## src/rtl/control_sequencer.sv

```systemverilog
`default_nettype none
// ============================================================================
// Module   : control_sequencer
// Purpose  : Hardwired fetch/execute control unit driving datapath strobes.
//            Optional macro CTRL_SINGLE_STEP_EN adds a step-gated advance.
// Revision : 1.0 - initial release
// ============================================================================
module control_sequencer (
    input  logic        clock,
    input  logic        clear,
    input  logic        run,
    input  logic        mem_ready,
    input  logic [31:0] ir,
`ifdef CTRL_SINGLE_STEP_EN
    input  logic        step,
`endif
    output logic [15:0] Rin,
    output logic [15:0] Rout,
    output logic        PCout,
    output logic        PCin,
    output logic        incPC,
    output logic        MARin,
    output logic        MDRin,
    output logic        MDRout,
    output logic        read,
    output logic        IRin,
    output logic        Yin,
    output logic        Zin,
    output logic        ZLowOut,
    output logic        ZHighOut,
    output logic        HIin,
    output logic        LOin,
    output logic [4:0]  opcode,
    output logic        busy,
    output logic        instr_done,
    output logic        illegal
);

    localparam logic [4:0] C_OP_NOP  = 5'b11010;
    localparam logic [4:0] C_OP_HALT = 5'b11011;

    typedef enum logic [3:0] {
        S_IDLE   = 4'd0,
        S_T0     = 4'd1,
        S_T1     = 4'd2,
        S_T2     = 4'd3,
        S_T3     = 4'd4,
        S_T4     = 4'd5,
        S_T5     = 4'd6,
        S_T6     = 4'd7,
        S_HALTED = 4'd8
    } state_t;

    state_t      r_state;
    state_t      w_next;
    logic        w_adv;
    logic [4:0]  w_op;
    logic [15:0] w_ra_oh;
    logic [15:0] w_rb_oh;
    logic [15:0] w_rc_oh;
    logic        w_is_alu;
    logic        w_is_muldiv;
    logic        w_is_negnot;
    logic        w_is_nop;
    logic        w_is_halt;
    logic        w_unused_ir;

`ifdef CTRL_SINGLE_STEP_EN
    assign w_adv = step;
`else
    assign w_adv = 1'b1;
`endif

    assign w_op        = ir[31:27];
    assign w_ra_oh     = 16'd1 << ir[26:23];
    assign w_rb_oh     = 16'd1 << ir[22:19];
    assign w_rc_oh     = 16'd1 << ir[18:15];
    assign w_is_alu    = (w_op <= 5'd11);
    assign w_is_muldiv = (w_op == 5'd15) || (w_op == 5'd16);
    assign w_is_negnot = (w_op == 5'd18) || (w_op == 5'd19);
    assign w_is_nop    = (w_op == C_OP_NOP);
    assign w_is_halt   = (w_op == C_OP_HALT);
    assign w_unused_ir = ^ir[14:0];

    always_ff @(posedge clock or negedge clear) begin
        if (!clear) begin
            r_state <= S_IDLE;
        end else begin
            r_state <= w_next;
        end
    end

    always_comb begin
        w_next     = r_state;
        Rin        = 16'd0;
        Rout       = 16'd0;
        PCout      = 1'b0;
        PCin       = 1'b0;
        incPC      = 1'b0;
        MARin      = 1'b0;
        MDRin      = 1'b0;
        MDRout     = 1'b0;
        read       = 1'b0;
        IRin       = 1'b0;
        Yin        = 1'b0;
        Zin        = 1'b0;
        ZLowOut    = 1'b0;
        ZHighOut   = 1'b0;
        HIin       = 1'b0;
        LOin       = 1'b0;
        opcode     = C_OP_NOP;
        busy       = (r_state != S_IDLE) && (r_state != S_HALTED);
        instr_done = 1'b0;
        illegal    = 1'b0;

        case (r_state)
            S_IDLE: begin
                if (run && w_adv) w_next = S_T0;
            end
            S_T0: begin
                PCout = 1'b1;
                MARin = 1'b1;
                incPC = 1'b1;
                Zin   = 1'b1;
                if (w_adv) w_next = S_T1;
            end
            S_T1: begin
                ZLowOut = 1'b1;
                read    = 1'b1;
                MDRin   = 1'b1;
                // PC is loaded only on the cycle that actually leaves T1
                if (mem_ready && w_adv) begin
                    PCin   = 1'b1;
                    w_next = S_T2;
                end
            end
            S_T2: begin
                MDRout = 1'b1;
                IRin   = 1'b1;
                if (w_adv) w_next = S_T3;
            end
            S_T3: begin
                if (w_is_alu) begin
                    Rout = w_rb_oh;
                    Yin  = 1'b1;
                    if (w_adv) w_next = S_T4;
                end else if (w_is_muldiv) begin
                    Rout = w_ra_oh;
                    Yin  = 1'b1;
                    if (w_adv) w_next = S_T4;
                end else if (w_is_negnot) begin
                    if (w_adv) w_next = S_T4;
                end else if (w_is_halt) begin
                    instr_done = 1'b1;
                    if (w_adv) w_next = S_HALTED;
                end else begin
                    instr_done = 1'b1;
                    illegal    = !w_is_nop;
                    if (w_adv) w_next = run ? S_T0 : S_IDLE;
                end
            end
            S_T4: begin
                Rout   = w_is_alu ? w_rc_oh : w_rb_oh;
                opcode = w_op;
                Zin    = 1'b1;
                if (w_adv) w_next = S_T5;
            end
            S_T5: begin
                ZLowOut = 1'b1;
                if (w_is_muldiv) begin
                    LOin = 1'b1;
                    if (w_adv) w_next = S_T6;
                end else begin
                    Rin        = w_ra_oh;
                    instr_done = 1'b1;
                    if (w_adv) w_next = run ? S_T0 : S_IDLE;
                end
            end
            S_T6: begin
                ZHighOut   = 1'b1;
                HIin       = 1'b1;
                instr_done = 1'b1;
                if (w_adv) w_next = run ? S_T0 : S_IDLE;
            end
            S_HALTED: begin
                w_next = S_HALTED;
            end
            default: begin
                w_next = S_IDLE;
            end
        endcase
    end

endmodule
`default_nettype wire

```

## config.mk

```make
export PLATFORM = asap7
export DESIGN_NAME = control_sequencer
export DESIGN_NICKNAME = d
export VERILOG_FILES = /design/src/rtl/control_sequencer.sv
export SDC_FILE = /design/constraint.sdc
export NUM_CORES = 1
export LEC_CHECK = 0
export BUFFER_PORTS_ARGS = -buffer_cell BUFx3_ASAP7_75t_R
export CELL_PAD_IN_SITES_DETAIL_PLACEMENT = 0
export CELL_PAD_IN_SITES_GLOBAL_PLACEMENT = 1
export CORE_UTILIZATION = 34
export CORNER = BC
export CTS_BUF_LIST = BUFx2_ASAP7_75t_R
export DETAILED_ROUTE_END_ITERATION = 10
export PLACE_DENSITY = 0.81
export SETUP_SLACK_MARGIN = 10.0
export SLEW_MARGIN = 20
export SYNTH_ARGS = -nofsm -noshare
export SYNTH_HDL_FRONTEND = slang
export SYNTH_SLANG_ARGS = --single-unit
```

## constraint.sdc

```tcl
# times in ps, capacitances in fF
create_clock -name clock -period 248 [get_ports clock]
set_input_delay 49.6 -clock clock [delete_from_list [all_inputs] [get_ports clock]]
set_output_delay 49.6 -clock clock [all_outputs]
set_load 2 [all_outputs]
```

==> results of run 1 <==
==> power by group <==
part           switching (uW)  internal (uW)
Clock                    9.21           15.9
Sequential               7.54           31.9
Combinational             150            158
==> routing by layer <==
layer	GRT usage (%)	part of all wire, %	vias to the layer above
M1	-	-	937
M2	17.0	37	1241
M3	14.9	48	166
M4	1.28	9.5	42
M5	2.54	4.9	0
M6	0	0	0
M7	0	0	-
==> cells by family after synthesis <==
family / Yosys count / share of synthesized area [%]
buffers and inverters: 43 / 13.6
and+or+nand+nor: 104 / 48.7
AOI/OAI and AO/OA: 52 / 30.3
other: 1 / 0.207
DFF: 4 / 7.17
==> layout make-up <==
cell class                 instances  area (um2)  area share [%]
tap                               56        1.63            5.45
multi-input combinational        156        16.9            56.5
timing repair buffer              94        8.54            28.5
sequential                         4        1.52            5.06
clock buffer                       3       0.219           0.730
inverter                          19       0.933            3.11
tie                                4       0.175           0.584
==> worst max-delay path by stage <==
stage	startpoint	end
floorplan	ir[30]	Rin[11]
global placement	r_state[0]	Rout[5]
detailed placement	ir[31]	Rout[5]
CTS	r_state[0]	Rout[1]
global route	r_state[0]	Rout[4]
finish	r_state[1]	Rout[2]
==> worst max-delay path, stage by stage (launching register included) <==
cell         delay, ps
DFFASRHQNx1         48
BUFx3               20
AND4x2              32
BUFx6f              17
OA21x2              16
AO221x1             16
BUFx3               15
==> synth_stat cells (all sizes together) <==
cell,instances,area [um2]
OA21,17,1.74
TIEHI,1,0.0437
OR3,3,0.262
AND3,28,2.46
AO21,7,0.612
AND2,14,1.22
OR4,1,0.102
NOR3,1,0.292
AND4,22,2.26
AND5,16,2.04
NOR2,12,1.05
OA211,5,0.583
AOI22,1,0.146
INV,19,0.904
OR2,1,0.0875
DFFASRHQN,4,1.52
AOI21,2,0.233
OA221,1,0.233
AO221,15,2.19
AO22,2,0.262
BUF,24,1.98
AO211,1,0.233
NAND2,6,0.525
AO222,1,0.175
==> per-stage QoR <==
step | cells | instance area, um2 | hold slack, ps | power (uW) | setup slack [ps]
2_1_floorplan | 207 | 21.3 | 32.7 | 223 | 28.5
3_3_place_gp | 322 | 28.4 | 43.2 | 295 | 12.5
3_5_place_dp | 322 | 28.4 | 43.3 | 295 | 12.7
4_1_cts | 336 | 29.9 | 16.9 | 368 | 8.04
5_1_grt | 336 | 30.0 | 17.0 | 384 | 3.02
6_report | 336 | 30.0 | 16.8 | 373 | 6.60
==> repair_timing <==
action	in CTS	in global routing
setup endpoints to repair	18	33
gates resized for setup	10	3
gates cloned	1	1
setup buffers	10	0
pin swaps	4	3
==> metrics.yaml, run 1 <==
run_status: "finished clean"
cts_buffer_depth: 2
min_path_type: "input pin to async pin"
cts.sinks: 4
drt-total-wl_um: 653
synth_area_um2: 21.2
grt_max_degree: 22
synth_warnings: 1
maxSlewViolCount: 0
fin_crit_sh_pct: 97.3
via_per_inst: 7.10
wl_m2_um: 241
drtIter0Drc: 92
max_freq_mhz: 4140
wire_per_inst_um: 1.94
ios: 90
die_y_um: 9.89
fin_tns_setup_ps: 0
cts_made_buffers: 3
cap_violations: 0
wl_m3_um: 316
drcViolationCount: 0
setup_violations: 0
clock_tree.root_cell: "BUFx2"
final_core_util_pct: 50.6
synthCells: 204
grt_pass1_vias: 2090
nNetsFinal: 318
ys_ff_latch: 4
vias: 2386
die_area_um2: 97.8
clock_skew_ps: 0.773
r2r_setup_slack_ps: 87
cp.arrival_ps: 192
vdd_drop_max_v: 0.00380
rsz0062_at_grt: "true"
ys_types: 31
r2r-start: "r_state[0]"
grt_use_total_pct: 7.37
final_cell_mix: "88 x BUFx3, 27 x AND3x1, 20 x AND4x1, 17 x OA21x2, 16 x INVx1"
tightestPinTransition_ps: 40.7
reg2regPathDepth: 5
seq_area_frac_synth_pct: 7.17
std_cell_rows: 28
place_hpwl_um: 494
critPathKind: "flip-flop to output port"
top_regs: "r_state: 4 flops"
relSlewSlack_pct: 87.3
grt_overflow: 0
start_util_pct: 35.7
n_antenna_cell: 0
drtPass1Iterations: 3
fill_cells: 368
timing_hold_violations_final: 0
r2r-end: "r_state[0]"
largest_reg_flops: 4
clk_pin_slew_worst_paths_ps: 7
gp_congestion: 0.549
grt_pass1_wl_um: 969
crit_required_ps: 198
power_leakage_uw: 0.0217
core_um2: 59.2
drtAntennaViolNets: 0
top_register: "r_state"
p_per_area_nw_per_um2: 12400
htree_levels: 1
dieWidth_um: 9.89
area_growth_pct: 41.6
layout_commonest_cell: "BUFx3"
clock_latency_ps: 25
syn_avg_cell_area_um2: 0.104
port_buffers: 74
drive_above_1_share_pct: 52.1
wl_m4_um: 62
crit_path_end_kind: "output port"
cts_hold_buf: 0
critPathLaunchType: "flip-flop"
fin_crit_ps: 241
cts_tree: "done"
cp_max_fo: 8
(Power assumes the default switching activity.)
==> inputs of run 2 (changes only) <==
CELL_PAD_IN_SITES_DETAIL_PLACEMENT = 1   (was 0)
CORE_UTILIZATION = 31   (was 34)
PLACE_DENSITY = 0.78   (was 0.81)
clock period = 220 ps   (was 248 ps; I/O delays follow)
==> metrics.yaml, run 2 (synthesis results as in run 1) <==
vias: 2427
p_per_area_nw_per_um2: 14200
power_uw: 441
htree_levels: 1
drt-total-wl_um: 711
drcViolationCount: 0
core_um2: 66.5
critPathKind: "flip-flop to output port"
cap_violations: 0
largest_reg_flops: 4
clock_tree.root_cell: "BUFx2"
cp_cell_sequence: "AND2x4 -> AND3x2 -> OA211x2 -> AO222x2 -> BUFx3"
grt_max_degree: 23
grt_use_total_pct: 7.75
n_antenna_cell: 0
fin_crit_sh_pct: 106
crit_required_ps: 176
cp_slowest_cell: "DFFASRHQNx1"
clock_skew_ps: 1.29
power_leakage_uw: 0.0227
max_freq_mhz: 4300
std_cell_rows: 30
crit_path_end_kind: "output port"
layout_commonest_cell: "BUFx3"
area_growth_pct: 46.5
wire_per_inst_um: 2.06
clk_pin_slew_worst_paths_ps: 8
critPathLaunchType: "flip-flop"
cp_max_fo: 4
via_per_inst: 7.03
drtIter0Drc: 54
clock_latency_ps: 26
die_y_um: 10.3
timing_hold_violations_final: 0
drtPass1Iterations: 4
grt_overflow: 0
timing.final.ws_setup_ps: -12.7
die_area_um2: 105
fin_crit_ps: 233
grt_pass1_vias: 2265
relSlewSlack_pct: 87.3
violations: "negative setup slack"
cts_tree: "done"
path_delay_family: "compound AO/OA/AOI/OAI gates"
dieWidth_um: 10.3
cts.sinks: 4
cts_made_buffers: 3
min_path_type: "input pin to async pin"
top_regs: "r_state: 4 flops"
maxSlewViolCount: 0
rsz0062_at_grt: "true"
slowest_delay_ps: 49
grt_pass1_wl_mm: 1.11
nNetsFinal: 323
ios: 90
gp_congestion: 0.579
cp.arrival_ps: 189
tightestPinTransition_ps: 40.5
vdd_drop_max_v: 0.00390
start_util_pct: 31.8
run_status: "finished, violations left"
path_buf_inv: 1
cts_buffer_depth: 2
port_buffers: 74
top_register: "r_state"
drive_above_1_share_pct: 54.4
place_hpwl_um: 553
setup_violations: 33
drtAntennaViolNets: 0
final_core_util_pct: 46.6
final_cell_mix: "88 x BUFx3, 26 x AND3x1, 21 x AND4x1, 17 x OA21x2"
[run 2: cell count changes in the layout (fill, tap and decap cells not counted), moves of 2 or more]
cell	delta
BUFx6f	+4
INVx2	+3
INVx1	-2
NAND2x1	-2
NAND2x2	+2
[run 2: layout make-up]
| cell class | count | area [um2] |
|---|---|---|
| clock buffers | 3 | 0.219 |
| fillers | 518 | 35.5 |
| inverters | 19 | 0.948 |
| multi-input cells | 157 | 17.3 |
| flip-flops and latches | 4 | 1.52 |
| well taps | 60 | 1.75 |
| tie cells | 4 | 0.175 |
| repair buffers | 98 | 9.13 |
[run 2: worst reg2reg max path: stages, from the launching register on]
cell and delay, ps:
DFFASRHQNx1 49, AND2x4 21, AND3x4 22, BUFx6f 15, BUFx6f 12, BUFx3 13, AND4x1 24, AO211x2 20
[run 2: power by group]
group          internal [uW]  switching [uW]  total [uW]  leakage (uW)
Combinational            188             180         368        0.0222
Sequential              35.9            7.64        43.6      0.000434
Clock                   17.9            11.6        29.6      0.000130
[run 2: repair_timing]
item	CTS	global route
cloned	2	1
pin swaps	6	4
endpoints found under the setup margin	39	40
hold buffers	0	0
resized for setup	7	13
setup buffers	4	2
[run 2: worst paths after layout]
kind                       cells past startpoint  slack (ps)    endpoint       start
max in group asynchronous                      1         199  r_state[2]       clear
max                                            5         -13     Rout[5]  r_state[0]
min in group clock                             3          55  r_state[3]      ir[28]
max reg2reg                                    7          32  r_state[0]  r_state[0]
min reg2reg                                    3          74  r_state[3]  r_state[3]
min                                            1          10  r_state[0]       clear
[run 2: metal layers]
| layer | vias up | wire length [um] | share of wire (%) | GRT usage (%) |
|---|---|---|---|---|
| M1 | 949 | - | - | - |
| M7 | - | 0 | 0 | 0 |
| M4 | 34 | 47 | 6.6 | 1.38 |
| M5 | 0 | 27 | 3.8 | 2.57 |
| M3 | 158 | 341 | 48 | 15.6 |
| M6 | 0 | 0 | 0 | 0 |
| M2 | 1286 | 293 | 41 | 18.0 |
[run 2: metrics by stage]
stage	hold WS (ps)	TNS (ps)	cells	setup slack [ps]	area (um2)
2_1_floorplan	27.1	0	207	11.1	21.3
3_3_place_gp	37.7	-0.127	333	-0.127	29.2
3_5_place_dp	37.7	-1.63	333	-0.619	29.2
4_1_cts	9.63	-232	342	-10.7	30.2
5_1_grt	9.30	-424	345	-15.6	31.0
6_report	9.76	-265	345	-12.7	31.0
